## src/rtl/pt2262_tx_seq.sv

```systemverilog
// PT2262-style frame sequencer: serialises 8 address trits, 4 data trits and a
// sync gap as pulse-width-coded sub-bits, repeated FRAMES times per start.
module pt2262_tx_seq #(
    parameter int ALPHA_CYC = 100,
    parameter int FRAMES    = 4
) (
    input  logic        clk,
    input  logic        rst,
    input  logic        start,
    input  logic [15:0] ax,
    input  logic [3:0]  d,
    output logic        dout,
    output logic        busy,
    output logic        done
);
    localparam int PW = (ALPHA_CYC > 1) ? $clog2(ALPHA_CYC) : 1;
    localparam int FW = $clog2(FRAMES + 1);

    typedef enum logic [2:0] {IDLE, BIT_H, BIT_L, SYNC_H, SYNC_L} state_t;

    state_t          r_state, w_nxt;
    logic [PW-1:0]   r_pre;
    logic [6:0]      r_ph;
    logic [4:0]      r_idx;
    logic [FW-1:0]   r_frm;
    logic [15:0]     r_ax;
    logic [3:0]      r_d;
    logic            r_dout, r_busy, r_done;
    logic            w_tick, w_sub, w_last, w_end;
    logic [6:0]      w_lim;

    assign w_tick = (r_pre == PW'(ALPHA_CYC - 1));
    assign w_last = (r_frm == FW'(FRAMES - 1));
    // Address sub-bits go out high bit of each pair first; data bits are doubled.
    assign w_sub  = r_idx[4] ? r_d[r_idx[2:1]] : r_ax[r_idx[3:0] ^ 4'd1];

    always_comb begin
        w_nxt = r_state;
        w_lim = 7'd3;
        w_end = 1'b0;
        case (r_state)
            BIT_H:   w_lim = w_sub ? 7'd11 : 7'd3;
            BIT_L:   w_lim = w_sub ? 7'd3  : 7'd11;
            SYNC_H:  w_lim = 7'd3;
            SYNC_L:  w_lim = 7'd123;
            default: w_lim = 7'd3;
        endcase
        w_end = w_tick && (r_ph == w_lim);
        case (r_state)
            IDLE:    if (start) w_nxt = BIT_H;
            BIT_H:   if (w_end) w_nxt = BIT_L;
            BIT_L:   if (w_end) w_nxt = (r_idx == 5'd23) ? SYNC_H : BIT_H;
            SYNC_H:  if (w_end) w_nxt = SYNC_L;
            SYNC_L:  if (w_end) w_nxt = w_last ? IDLE : BIT_H;
            default: w_nxt = IDLE;
        endcase
    end

    always_ff @(posedge clk) begin
        if (rst) r_state <= IDLE;
        else     r_state <= w_nxt;
    end

    always_ff @(posedge clk) begin
        if (rst) begin
            r_pre  <= '0;
            r_ph   <= '0;
            r_idx  <= '0;
            r_frm  <= '0;
            r_ax   <= '0;
            r_d    <= '0;
            r_dout <= 1'b0;
            r_busy <= 1'b0;
            r_done <= 1'b0;
        end else begin
            if (r_state == IDLE) begin
                r_pre <= '0;
                r_ph  <= '0;
                if (start) begin
                    r_ax  <= ax;
                    r_d   <= d;
                    r_idx <= '0;
                    r_frm <= '0;
                end
            end else begin
                r_pre <= w_tick ? '0 : r_pre + PW'(1);
                if (w_end)       r_ph <= '0;
                else if (w_tick) r_ph <= r_ph + 7'd1;
                if (r_state == BIT_L && w_end)
                    r_idx <= (r_idx == 5'd23) ? 5'd0 : r_idx + 5'd1;
                if (r_state == SYNC_L && w_end && !w_last)
                    r_frm <= r_frm + FW'(1);
            end
            // Outputs track the next state so they line up with the state register.
            r_dout <= (w_nxt == BIT_H) || (w_nxt == SYNC_H);
            r_busy <= (w_nxt != IDLE);
            r_done <= (r_state == SYNC_L) && w_end && w_last;
        end
    end

    assign dout = r_dout;
    assign busy = r_busy;
    assign done = r_done;
endmodule

```

## config.mk

```make
export PLATFORM = ihp-sg13g2
export DESIGN_NAME = pt2262_tx_seq
export DESIGN_NICKNAME = d
export VERILOG_FILES = /design/src/rtl/pt2262_tx_seq.sv
export SDC_FILE = /design/constraint.sdc
export NUM_CORES = 1
export LEC_CHECK = 0
export BUFFER_PORTS_ARGS = -buffer_cell sg13g2_buf_2
export CORE_ASPECT_RATIO = 2
export CORE_MARGIN = 20
export CORE_UTILIZATION = 50
export DETAILED_ROUTE_END_ITERATION = 7
export PLACE_DENSITY_LB_ADDON = 0.25
export SLEW_MARGIN = 10
export SYNTH_ARGS = -nofsm -noshare
export SYNTH_HDL_FRONTEND = slang
export SYNTH_SLANG_ARGS = --single-unit
```

## constraint.sdc

```tcl
create_clock -name clk -period 1.76 [get_ports clk]
set_input_delay 0.176 -clock clk [delete_from_list [all_inputs] [get_ports clk]]
set_output_delay 0.176 -clock clk [all_outputs]
set_load 0.02 [all_outputs]
```

After elaboration in Yosys (flattened, before gate mapping). Index checks and enable logic that the tools add are counted.

Register bits: 48. Output and inout bits: 3. Input bits: 23.

Order comparisons: 2. Add/subtract/negate cells: 4. Bitwise logic cells: 1. Muxes and demuxes: 23. Reduce and logical (&&, ||, !) cells: 16. Equal/unequal tests: 11.

Operators by type and width (count): $mux W3 (8); $pmux W7 S3 (1); $mux W5 (4); $pmux W3 S5 (1); $add A7 B1 Y7 const B (2); $eq A3 B2 Y1 const B (4); $mux W4 (2); $eq A7 B7 Y1 (1); $eq A7 B7 Y1 const B (1); $eq A3 B1 Y1 const B (2); $reduce_and A2 Y1 (3); $reduce_or A3 Y1 (2); $add A5 B1 Y5 const B (1); $eq A5 B5 Y1 const B (1); $logic_and A1 B1 Y1 (5); $lt A4 B5 Y1 const B (1); $bmux W1 S4 (1); $mux W1 (4); $reduce_bool A2 Y1 (2); $add A3 B1 Y3 const B (1); $eq A3 B3 Y1 const B (1); $logic_not A3 Y1 (1); $lt A2 B3 Y1 const B (1); $reduce_bool A3 Y1 (1); 6 further kinds (6).

Logic depth before layout (Yosys ltp). Gate-level depths: netlist of run 1.

Depth after elaboration: 12. Mapped depth: 9. Depth with buffers taken out: 8.

Least setup slack after synthesis of run 1. Ideal clock, no wire load.

Path kind: register to register. Start: reg r_idx[0]. End: reg r_idx[3]. Setup slack: 0.148 ns. Period minus slack after synthesis: 1.612 ns. Cell stages (with the launch flop): 8. Path buffers: 0. Arrival time: 1.481 ns. Path through: dfrbpq_1 -> mux4_1 -> or2_1 -> a221oi_1 -> xnor2_1 -> and2_2 -> nand4_1 -> o21ai_1.

Cells in the longest elaborated chain, start to end: 11. Elaborated cells between the ends (all ways): 17.

Ends and longest elaborated chain: start, declared (RTL line 24) `logic [4:0] r_idx;`; start signal, assigned (RTL line 90) `r_idx <= (r_idx == 5'd23) ? 5'd0 : r_idx + 5'd1;`; $not A1 Y1 (no line); $bmux W1 S4 (RTL line 35) `assign w_sub = r_idx[4] ? r_d[r_idx[2:1]] : r_ax[r_idx[3:0] ^ 4'd1];`; $mux W1 (implied by the code) (RTL line 35); $mux W1 (RTL line 35); $mux W4 (on tied branches) (RTL line 43, 42); $pmux W7 S3 (RTL line 41) `case (r_state)`; $eq A7 B7 Y1 (RTL line 48) `w_end = w_tick && (r_ph == w_lim);`; $logic_and A1 B1 Y1 (RTL line 48); $logic_and A1 B1 Y1 (RTL line 89) `if (r_state == BIT_L && w_end)`; $reduce_bool A2 Y1 (no line); $reduce_and A2 Y1 (no line).

Parallel ways exist; a longest one is shown, timed or not. The select of a mux whose other input is x is not followed. A chain may end at the register's enable or synchronous reset.

Worst setup path after layout of run 1.
Start: reg r_pre[0]. End: reg r_idx[4].

Cells in the longest elaborated chain, start to end: 5.

Ends and longest elaborated chain: start, declared (RTL line 22) `logic [PW-1:0] r_pre;`; start signal, assigned (RTL line 86) `r_pre <= w_tick ? '0 : r_pre + PW'(1);`; $eq A7 B7 Y1 (RTL line 32) `assign w_tick = (r_pre == PW'(ALPHA_CYC - 1));`; $logic_and A1 B1 Y1 (RTL line 48); $logic_and A1 B1 Y1 (RTL line 89); $reduce_bool A2 Y1 (no line); $reduce_and A2 Y1 (no line).

Every way passes these cells.

==> flow_summary_export.csv, run 1 <==
group,metric,value,unit
synthesis,ys_ff_latch,47,
cells_and_area,drive_gt1_share,11.7,%
power_and_ir_drop,power_density,381,mW/mm²
floorplanning,rows,35,
floorplanning,die_w,108,µm
setup_path,startpoint_type,"flip-flop",
synthesis,synth.yosys.seq_area_share,49.8,%
sta,setup_viol,0,
placement,routabilityCongestion,0.488,
routing,drc,0,
clock_network,htreeDepth,3,
power_and_ir_drop,switchingPower,0.309,mW
sta,hold_violations,0,
clock_network,holdBufCountCts,0,
placement,port_buffers,25,
synthesis,yosysMostFrequentCell,"nand2_1",
cells_and_area,fillCellCount,520,
synthesis,synth_ff_type,"dfrbpq_1",
synthesis,yosysWarnings,1,
power_and_ir_drop,power.share.sequential,73.8,%
setup_path,required,1.86,ns
clock_network,tritoncts,"done",
routing,dr.pass1.iters,4,
sta,drv_fanout,0,
grt,antenna_found_initial,0,
clock_network,cts_made_buffers,9,
placement,hpwl,6150,µm
sta,rsz0062_at_grt,"false",
routing,antenna_left,0,
synthesis,ys_types,34,
setup_path,critPathKind,"flip-flop to flip-flop",
synthesis,synth_area,0.00462,mm²
floorplanning,die_area,0.0190,mm²
setup_path,worstPathArrival,1.67,ns
power_and_ir_drop,combPwrFrac,5.9,%
grt,grt_pass1_wl,12400,µm
min_path,hp-class,"primary input to flip-flop",
cells_and_area,area_delta_synth_final,15.3,%
synthesis,yosysTopAreaCellShare,49.8,%
sta,slew_headroom,85.4,%
synthesis,synth_cells,285,
grt,grt_pass1_vias,2009,
routing,wl_per_cell,20.1,µm
cells_and_area,nNetsFinal,400,
synthesis,synth_area_leaders,"dfrbpq_1 50%, nand2_1 9.4%, a21oi_1 5.3%, nor2_1 4.1%, xnor2_1 2.8%",
power_and_ir_drop,vdd_drop_max,0.0147,V
power_and_ir_drop,p_leak,237,nW
floorplanning,n_tap_cell,0,
sta,drv_slew,0,
power_and_ir_drop,swShare,15.3,%
setup_path,crit_path_end_kind,"flip-flop",
routing,via_count,2049,
min_path,hold_depth,3,
floorplanning,num_io_pins,26,
sta,max_freq,637,MHz
routing,drt_iter0_markers,146,
setup_path,crit_path_max_fanout,4,
power_and_ir_drop,power,2.03,mW
cells_and_area,fin_cells,376,
cells_and_area,n_antenna_cell,0,
grt,grt_max_degree,9,
floorplanning,start_util,51.6,%
run,max_cap_violations,0,
placement,numPlacedInstances,364,
floorplanning,fp.coreArea,0.00895,mm²
synthesis,avgSynthCellArea,16.2,µm²
clock_network,insertion_delay,0.23,ns
clock_network,cts_root_buf,"buf_4",
power_and_ir_drop,internal-power,1.72,mW
synthesis,ys_top_cells_by_count,"60 x nand2_1, 47 x dfrbpq_1, 27 x a21oi_1, 26 x nor2_1, 13 x inv_1",
synthesis,synth_top_cell_by_area,"dfrbpq_1",
power_and_ir_drop,pwr-share-clk,20.3,%
sta,tightest_slew,0.366,ns
floorplanning,die_h,176,µm
clock_network,clk_path_buf_depth,2,
sta,setup-tns-final,0,ns
grt,grt_usage,6.12,%
sta,period_share,89.1,%
setup_path,r2r_cells,8,
sta,fin_worst_skew,0.00476,ns
clock_network,cts_sinks,47,
routing,viasPerCell,5.45,
grt,grt_overflow,0,
outcome,outcome,"completed",
routing,wl,7570,µm
clock_network,path_clk_slew,0.04,ns
sta,layout_min_cycle_time,1.57,ns
==> timing repair <==
item,in CTS,in global routing
endpoints found under the setup margin,0,8
gates resized for setup,0,3
setup buffers,0,2
==> critical path, cell delays in order, from the launching register on <==
cell and delay (ns):
dfrbpq_1 0.23, nand2_2 0.09, nor4_2 0.19, and4_2 0.24
nand2b_2 0.09, nor3_1 0.15, and2_2 0.17, nand4_1 0.15
o21ai_1 0.12
==> sequential cells by signal (all words and copies together) (netlist names) <==
register	flops
busy	1
done	1
r_ax	16
r_d	4
r_frm	3
r_idx	5
r_ph	7
r_pre	7
r_state	3
==> layer usage <==
| metal | wire length (µm) | GRT usage, % | vias up |
|---|---|---|---|
| Metal2 | 4960 | 18.9 | 857 |
| Metal3 | 2330 | 6.78 | 51 |
| Metal4 | 283 | 0 | 0 |
| Metal1 | - | - | 1141 |
| Metal5 | 0 | 0 | - |
==> final timing paths <==
path / start / end / slack, ns
worst max-delay path: r_pre[0]$_SDFF_PP0_ / r_idx[4]$_SDFFE_PP0P_ / 0.19
worst min-delay path: ax[3] / r_ax[3]$_SDFFE_PP0P_ / 0.11
worst max register to register: r_pre[0]$_SDFF_PP0_ / r_idx[4]$_SDFFE_PP0P_ / 0.19
worst min register to register: r_d[3]$_SDFFE_PP0P_ / r_d[3]$_SDFFE_PP0P_ / 0.30
==> cells by family (layout without fill, tap and decap cells) <==
group | Yosys count | count (layout) | synth area share, %
flip-flops | 47 | 47 | 49.8
buffers and inverters | 25 | 70 | 4.99
AO/OA/AOI/OAI | 43 | 43 | 8.84
AND/OR/NAND/NOR | 146 | 146 | 27.0
multiplexers | 8 | 8 | 4.44
other | 1 | 47 | 0.157
XOR/XNOR | 15 | 15 | 4.71
==> cell usage in the layout (no fill, tap or decap), types with 9 or more instances in the layout <==
master	instances
buf_1	20
nor2_1	26
xnor2_1	9
buf_4	9
dfrbpq_1	45
nand2b_1	9
tiehi	47
inv_1	14
a21oi_1	27
nor3_1	12
buf_2	27
nand3_1	10
o21ai_1	12
nand2_1	60
==> power groups by stage <==
stage                     Combinational [mW]  Sequential [mW]  Clock [mW]
after floorplan                       0.0730             1.51           0
after global placement                 0.114             1.51           0
after detailed placement               0.116             1.52           0
after CTS                              0.116             1.50       0.430
after global routing                   0.135             1.50       0.468
final                                  0.119             1.50       0.413
==> through the flow <==
step	worst slack (ns)	util, %	instance area, µm²	hold slack [ns]
3_3_place_gp	0.167	57.7	5170	0.287
3_5_place_dp	0.0905	57.7	5170	0.294
2_1_floorplan	0.148	-	4950	0.277
6_report	0.191	59.5	5330	0.109
5_1_grt	0.0107	59.5	5330	0.0869
4_1_cts	0.0682	59.2	5300	0.102
==> cell type report <==
type | count | area, µm² | area share, %
inverters | 13 | 70.8 | 1.33
flip-flops and latches | 47 | 2310 | 43.3
repair buffers | 47 | 390 | 7.33
clock inverters | 1 | 5.44 | 0.102
tie cells | 47 | 341 | 6.41
clock buffers | 9 | 131 | 2.45
multi-input cells | 212 | 2080 | 39.1
No activity file was read; power rests on OpenSTA's default activity.
==> run 2, diff against run 1 <==
--- a/config.mk
+++ b/config.mk
@@ -11,6 +11,7 @@
 export CORE_UTILIZATION = 50
 export DETAILED_ROUTE_END_ITERATION = 7
 export PLACE_DENSITY_LB_ADDON = 0.25
+export RECOVER_POWER = 25
 export SLEW_MARGIN = 10
 export SYNTH_ARGS = -nofsm -noshare
 export SYNTH_HDL_FRONTEND = slang
==> run 2 against run 1 <==
Compared with the run above:
- flip-flop and latch count did not move
- critical path depth did not move
- via count rose by 0.15%
- hold slack barely moved
- non-clock buffer count did not move
- design area fell by 0.14%
- final cell count did not move
==> flow_summary_export.csv, run 2 (synthesis results as in run 1) <==
group,metric,value,unit
floorplanning,num_io_pins,26,
clock_network,cts_root_buf,"buf_4",
sta,slew_headroom,85.4,%
min_path,hold_depth,3,
setup_path,worstPathArrival,1.67,ns
placement,placed_area,0.00517,mm²
clock_network,cts_sinks,47,
sta,setup-tns-final,0,ns
setup_path,crit_path_end_kind,"flip-flop",
floorplanning,fp.coreArea,0.00895,mm²
grt,grt_max_degree,9,
cells_and_area,fillCellCount,521,
clock_network,path_clk_slew,0.04,ns
floorplanning,n_tap_cell,0,
routing,drt_iter0_markers,136,
setup_path,startpoint_type,"flip-flop",
placement,routabilityCongestion,0.488,
min_path,min_from,"ax[3]",
sta,drv_slew,0,
clock_network,tritoncts,"done",
cells_and_area,most-common-layout-cells,"60 x nand2_1, 47 x tiehi, 45 x dfrbpq_1",
sta,max_freq,637,MHz
setup_path,r2r_cells,8,
sta,tightest_slew,0.366,ns
sta,layout_min_cycle_time,1.57,ns
grt,grt_pass1_vias,2009,
routing,via_count,2052,
floorplanning,die_h,176,µm
sta,setup_viol,0,
clock_network,clk_path_buf_depth,2,
run,max_cap_violations,0,
sta,whs,0.109,ns
setup_path,rr_endpoint,"r_idx[4]$_SDFFE_PP0P_",
power_and_ir_drop,vdd_drop_max,0.0147,V
setup_path,critPathKind,"flip-flop to flip-flop",
cells_and_area,largest_reg_flops,16,
cells_and_area,drive_gt1_share,10.6,%
floorplanning,start_util,51.6,%
clock_network,cts_made_buffers,9,
cells_and_area,area_delta_synth_final,15.1,%
clock_network,htreeDepth,3,
setup_path,crit_path_max_fanout,4,
placement,port_buffers,25,
grt,grt_overflow,0,
clock_network,insertion_delay,0.23,ns
min_path,hold_end,"r_ax[3]$_SDFFE_PP0P_",
placement,hpwl,6150,µm
routing,drc,0,
grt,grt_pass1_wl,12400,µm
cells_and_area,postLayoutCellArea,0.00532,mm²
routing,wl_metal4,275,µm
routing,wl,7580,µm
setup_path,required,1.86,ns
power_and_ir_drop,power_density,381,mW/mm²
setup_path,cpPeakStageDelay,0.24,ns
cells_and_area,top_regs,"r_ax x16, r_ph x7, r_pre x7",
sta,hold_violations,0,
routing,viasPerCell,5.46,
floorplanning,die_w,108,µm
grt,grt_usage,6.12,%
sta,fin_worst_skew,0.00475,ns
cells_and_area,nNetsFinal,400,
cells_and_area,fin_util,59.4,%
routing,antenna_left,0,
clock_network,holdBufCountCts,0,
setup_path,cpMaxStageDelayCell,"and4_2",
routing,metal2Wirelength,4960,µm
floorplanning,rows,35,
cells_and_area,n_antenna_cell,0,
routing,dr.pass1.iters,4,
setup_path,worstPathCellList,"nand2_2 > nor4_2 > and4_2 > nand2b_2 > nor3_1 > and2_2 > nand4_1 > o21ai_1",
outcome,outcome,"completed",
floorplanning,die_area,0.0190,mm²
sta,period_share,89.2,%
min_path,hp-class,"primary input to flip-flop",
power_and_ir_drop,power,2.03,mW
sta,rsz0062_at_grt,"false",
routing,route.metal3.wl,2340,µm
grt,antenna_found_initial,0,
routing,wl_per_cell,20.2,µm
sta,drv_fanout,0,
setup_path,rrSetupSlack,0.19,ns
setup_path,crit-reg2reg-launch,"r_pre[0]$_SDFF_PP0_",
cells_and_area,top_register,"r_ax",
power_and_ir_drop,p_leak,237,nW
cells_and_area,final_common_cell,"nand2_1",
-- run 2: changes by cell type in the layout (fill, tap and decap cells not counted) --
cell	previous run	this run
buf_2	27	23
buf_1	20	24
-- run 2: how the worst max path moves through the flow --
stage | startpoint | endpoint | cells after the start
global route | r_pre[0]$_SDFF_PP0_ | r_idx[4]$_SDFFE_PP0P_ | 8
floorplan | r_idx[0]$_SDFFE_PP0P_ | r_idx[3]$_SDFFE_PP0P_ | 7
global placement | r_idx[2]$_SDFFE_PP0P_ | r_ph[1]$_SDFFE_PP0P_ | 9
detailed placement | r_idx[0]$_SDFFE_PP0P_ | r_ph[2]$_SDFFE_PP0P_ | 9
CTS | r_idx[0]$_SDFFE_PP0P_ | r_ph[3]$_SDFFE_PP0P_ | 9
finish | r_pre[0]$_SDFF_PP0_ | r_idx[4]$_SDFFE_PP0P_ | 8
-- run 2: critical path: cells and delay by family (launching register included) --
kind,cells,cell delay [ns]
AOI/OAI and AO/OA,1,0.12
DFF,1,0.23
and+or+nand+nor,7,1.08
-- run 2: cell type report --
class	instances	area, µm²	area share, %
clock buffer	9	131	2.46
clock inverter	1	5.44	0.102
inverter	13	70.8	1.33
multi-input combinational	212	2080	39.1
sequential	47	2310	43.4
tie	47	341	6.41
timing repair buffer	47	383	7.20
-- run 2: where the power goes --
part	internal [mW]	switching, mW	total, mW
Combinational	0.0457	0.0717	0.117
Sequential	1.48	0.0147	1.50
Clock	0.189	0.223	0.413
-- run 2: metrics by stage --
stage | worst slack, ns | std cells
floorplan | 0.148 | 331
global placement | 0.167 | 364
detailed placement | 0.0905 | 364
CTS | 0.0682 | 374
global route | 0.0107 | 376
finish | 0.190 | 376
-- run 2: layer usage --
metal | up-vias | share of wire [%] | GRT usage (%)
Metal1 | 1141 | - | -
Metal5 | - | 0 | 0
Metal2 | 863 | 65 | 18.9
Metal4 | 0 | 3.6 | 0
Metal3 | 48 | 31 | 6.78
-- run 2: repair_timing --
action | CTS | global route
setup endpoints to repair | 0 | 8
setup buffers | 0 | 2
endpoints found under the hold margin | 0 | 0
gates resized for setup | 0 | 3
==> run 3, diff against run 2 <==
--- a/config.mk
+++ b/config.mk
@@ -5,10 +5,12 @@
 export SDC_FILE = /design/constraint.sdc
 export NUM_CORES = 1
 export LEC_CHECK = 0
+export ABC_AREA = 1
 export BUFFER_PORTS_ARGS = -buffer_cell sg13g2_buf_2
 export CORE_ASPECT_RATIO = 2
 export CORE_MARGIN = 20
 export CORE_UTILIZATION = 50
+export CTS_BUF_LIST = sg13g2_buf_4 sg13g2_buf_8
 export DETAILED_ROUTE_END_ITERATION = 7
 export PLACE_DENSITY_LB_ADDON = 0.25
 export RECOVER_POWER = 25
==> run 3 against run 2 <==
Compared with the run above:
- maximum frequency is 2.9% lower
- utilization up 1.4 points
- global-route usage up 0.64 points
- clock-buffer cell count unchanged
==> flow_summary_export.csv, run 3 <==
group,metric,value,unit
routing,via_count,2346,
sta,period_share,91.9,%
synthesis,synth.yosys.seq_area_share,49.8,%
power_and_ir_drop,power.share.sequential,71.9,%
power_and_ir_drop,internal-power,1.75,mW
setup_path,crit_path_end_kind,"flip-flop",
synthesis,ys_top_cells_by_count,"47 x dfrbpq_1, 44 x nand2_1, 40 x inv_1, 35 x nor2_1, 31 x a21oi_1",
synthesis,synth_ff_type,"dfrbpq_1",
setup_path,cpMaxStageDelayCell,"dfrbpq_2",
clock_network,clk_path_buf_depth,2,
routing,wl_per_cell,20.1,µm
synthesis,yosysWarnings,1,
sta,tightest_slew,0.216,ns
placement,port_buffers,25,
floorplanning,fp.coreArea,0.00895,mm²
setup_path,required,1.87,ns
synthesis,ys_types,26,
cells_and_area,nNetsFinal,447,
synthesis,synth_area_leaders,"dfrbpq_1 50%, nand2_1 6.9%, a21oi_1 6.1%, nand3_1 5.9%, nor2_1 5.5%",
sta,layout_min_cycle_time,1.62,ns
synthesis,synth_cells,325,
clock_network,tritoncts,"done",
placement,numPlacedInstances,407,
floorplanning,die_h,176,µm
synthesis,ys_ff_latch,47,
sta,max_freq,618,MHz
cells_and_area,n_antenna_cell,0,
synthesis,yosysTopAreaCellShare,49.8,%
clock_network,htreeDepth,3,
power_and_ir_drop,switchingPower,0.359,mW
sta,hold_violations,0,
placement,routabilityCongestion,0.453,
power_and_ir_drop,power_density,387,mW/mm²
sta,slew_headroom,91.4,%
synthesis,yosysMostFrequentCell,"dfrbpq_1",
power_and_ir_drop,vdd_drop_max,0.00443,V
synthesis,synth_top_cell_by_area,"dfrbpq_1",
sta,setup-tns-final,0,ns
clock_network,path_clk_slew,0.05,ns
routing,wl,8480,µm
grt,grt_pass1_wl,13700,µm
run,max_cap_violations,0,
clock_network,holdBufCountCts,0,
clock_network,insertion_delay,0.24,ns
cells_and_area,top_register,"r_ax",
sta,rsz0062_at_grt,"false",
cells_and_area,area_delta_synth_final,17.8,%
floorplanning,num_io_pins,26,
synthesis,synth_area,0.00462,mm²
floorplanning,die_area,0.0190,mm²
routing,wl_metal4,432,µm
setup_path,path_buf_inv,3,
routing,metal2Wirelength,5590,µm
routing,drc,0,
sta,setup_viol,0,
power_and_ir_drop,pwr-share-clk,20.1,%
floorplanning,rows,35,
floorplanning,n_tap_cell,0,
setup_path,critPathKind,"flip-flop to flip-flop",
cells_and_area,drive_gt1_share,15.4,%
sta,drv_fanout,0,
routing,drt_iter0_markers,156,
grt,antenna_found_initial,0,
grt,grt_overflow,0,
floorplanning,start_util,51.6,%
setup_path,worstPathArrival,1.73,ns
grt,grt_pass1_vias,2247,
cells_and_area,most-common-layout-cells,"47 x tiehi, 45 x nand2_1, 45 x dfrbpq_1",
power_and_ir_drop,p_leak,235,nW
routing,viasPerCell,5.55,
clock_network,cts_made_buffers,9,
min_path,hp-class,"primary input to flip-flop",
setup_path,worstPathCellList,"buf_4 > nand3_1 > nand2_1 > nor2_1 > nand2_1 > nand3_1 > nand3_1 > nand3_1 > nand2_2 > nor2_2 > nand2_1 > nand2_1 > nor3_2 > nor2b_2 > buf_1 > inv_2 > nor2_1 > nor3_2",
floorplanning,die_w,108,µm
power_and_ir_drop,swShare,17.0,%
setup_path,startpoint_type,"flip-flop",
synthesis,avgSynthCellArea,14.2,µm²
grt,grt_usage,6.76,%
sta,fin_worst_skew,0.00666,ns
cells_and_area,largest_reg_flops,16,
clock_network,cts_sinks,47,
routing,route.metal3.wl,2460,µm
sta,drv_slew,0,
power_and_ir_drop,combPwrFrac,8.1,%
cells_and_area,fin_cells,423,
cells_and_area,top_regs,"r_ax x16, r_ph x7, r_pre x7",
routing,dr.pass1.iters,4,
clock_network,cts_root_buf,"buf_4",
setup_path,cpPeakStageDelay,0.20,ns
cells_and_area,final_common_cell,"tiehi",
setup_path,path_delay_family,"simple AND/OR/NAND/NOR gates",
placement,hpwl,6810,µm
outcome,outcome,"completed",
grt,grt_max_degree,9,
setup_path,crit_path_max_fanout,7,
routing,antenna_left,0,
-- run 3: repair_timing --
| action | 4_1_cts | 5_1_grt |
|---|---|---|
| endpoints found under the setup margin | 0 | 7 |
| gates resized for setup | 0 | 7 |
| setup buffers | 0 | 6 |
-- run 3: area by class of cell --
class / count / area, µm²
Fill cell: 522 / 3510
Clock inverter: 1 / 5.44
Multi-Input combinational cell: 221 / 1950
Sequential cell: 47 / 2310
Clock buffer: 9 / 131
Inverter: 47 / 270
Tie cell: 47 / 341
Timing Repair Buffer: 51 / 443
-- run 3: logic make-up after synthesis --
family | after synthesis | share of synthesized area [%]
flip-flops | 47 | 49.8
AO/OA/AOI/OAI | 62 | 12.4
AND/OR/NAND/NOR | 159 | 29.5
buffers and inverters | 56 | 8.08
other | 1 | 0.157
-- run 3: path summary, 6_finish.rpt --
kind              cells past startpoint                     to             startpoint  slack, ns
setup / recovery                     18  r_idx[4]$_SDFFE_PP0P_  r_idx[1]$_SDFFE_PP0P_       0.14
hold / removal                        3    r_d[0]$_SDFFE_PP0P_                   d[0]       0.14
setup reg to reg                     18  r_idx[4]$_SDFFE_PP0P_  r_idx[1]$_SDFFE_PP0P_       0.14
hold reg to reg                       2    r_d[1]$_SDFFE_PP0P_    r_d[1]$_SDFFE_PP0P_       0.29
-- run 3: worst register-to-register path, delay by kind of cell (launching register included) --
| kind | cells | stage delay (ns) |
|---|---|---|
| simple gates | 15 | 1.05 |
| buf+inv | 3 | 0.24 |
| flops | 1 | 0.20 |
-- run 3: metrics by stage --
step	util (%)	cell area (µm²)	power, mW	hold slack, ns	worst slack [ns]
after floorplan	-	4960	1.64	0.253	0.367
after global placement	58.5	5240	1.69	0.263	0.0781
after detailed placement	58.5	5240	1.70	0.275	0.0477
after CTS	60.1	5380	2.12	0.127	0.0375
after global routing	60.8	5450	2.18	0.123	0.00420
final	60.8	5450	2.11	0.143	0.143
-- run 3: power groups by stage --
stage | Combinational (mW) | Sequential, mW | Clock, mW
finish | 0.170 | 1.51 | 0.423
global route | 0.192 | 1.52 | 0.477
CTS | 0.164 | 1.51 | 0.441
detailed placement | 0.164 | 1.53 | 0
global placement | 0.159 | 1.53 | 0
floorplan | 0.108 | 1.53 | 0
-- run 3: metal layers --
layer / global-route usage, % / share of wire, % / vias up
Metal1: - / - / 1254
Metal2: 21.4 / 66 / 1019
Metal3: 7.06 / 29 / 73
Metal4: 0 / 5.1 / 0
Metal5: 0 / 0 / -
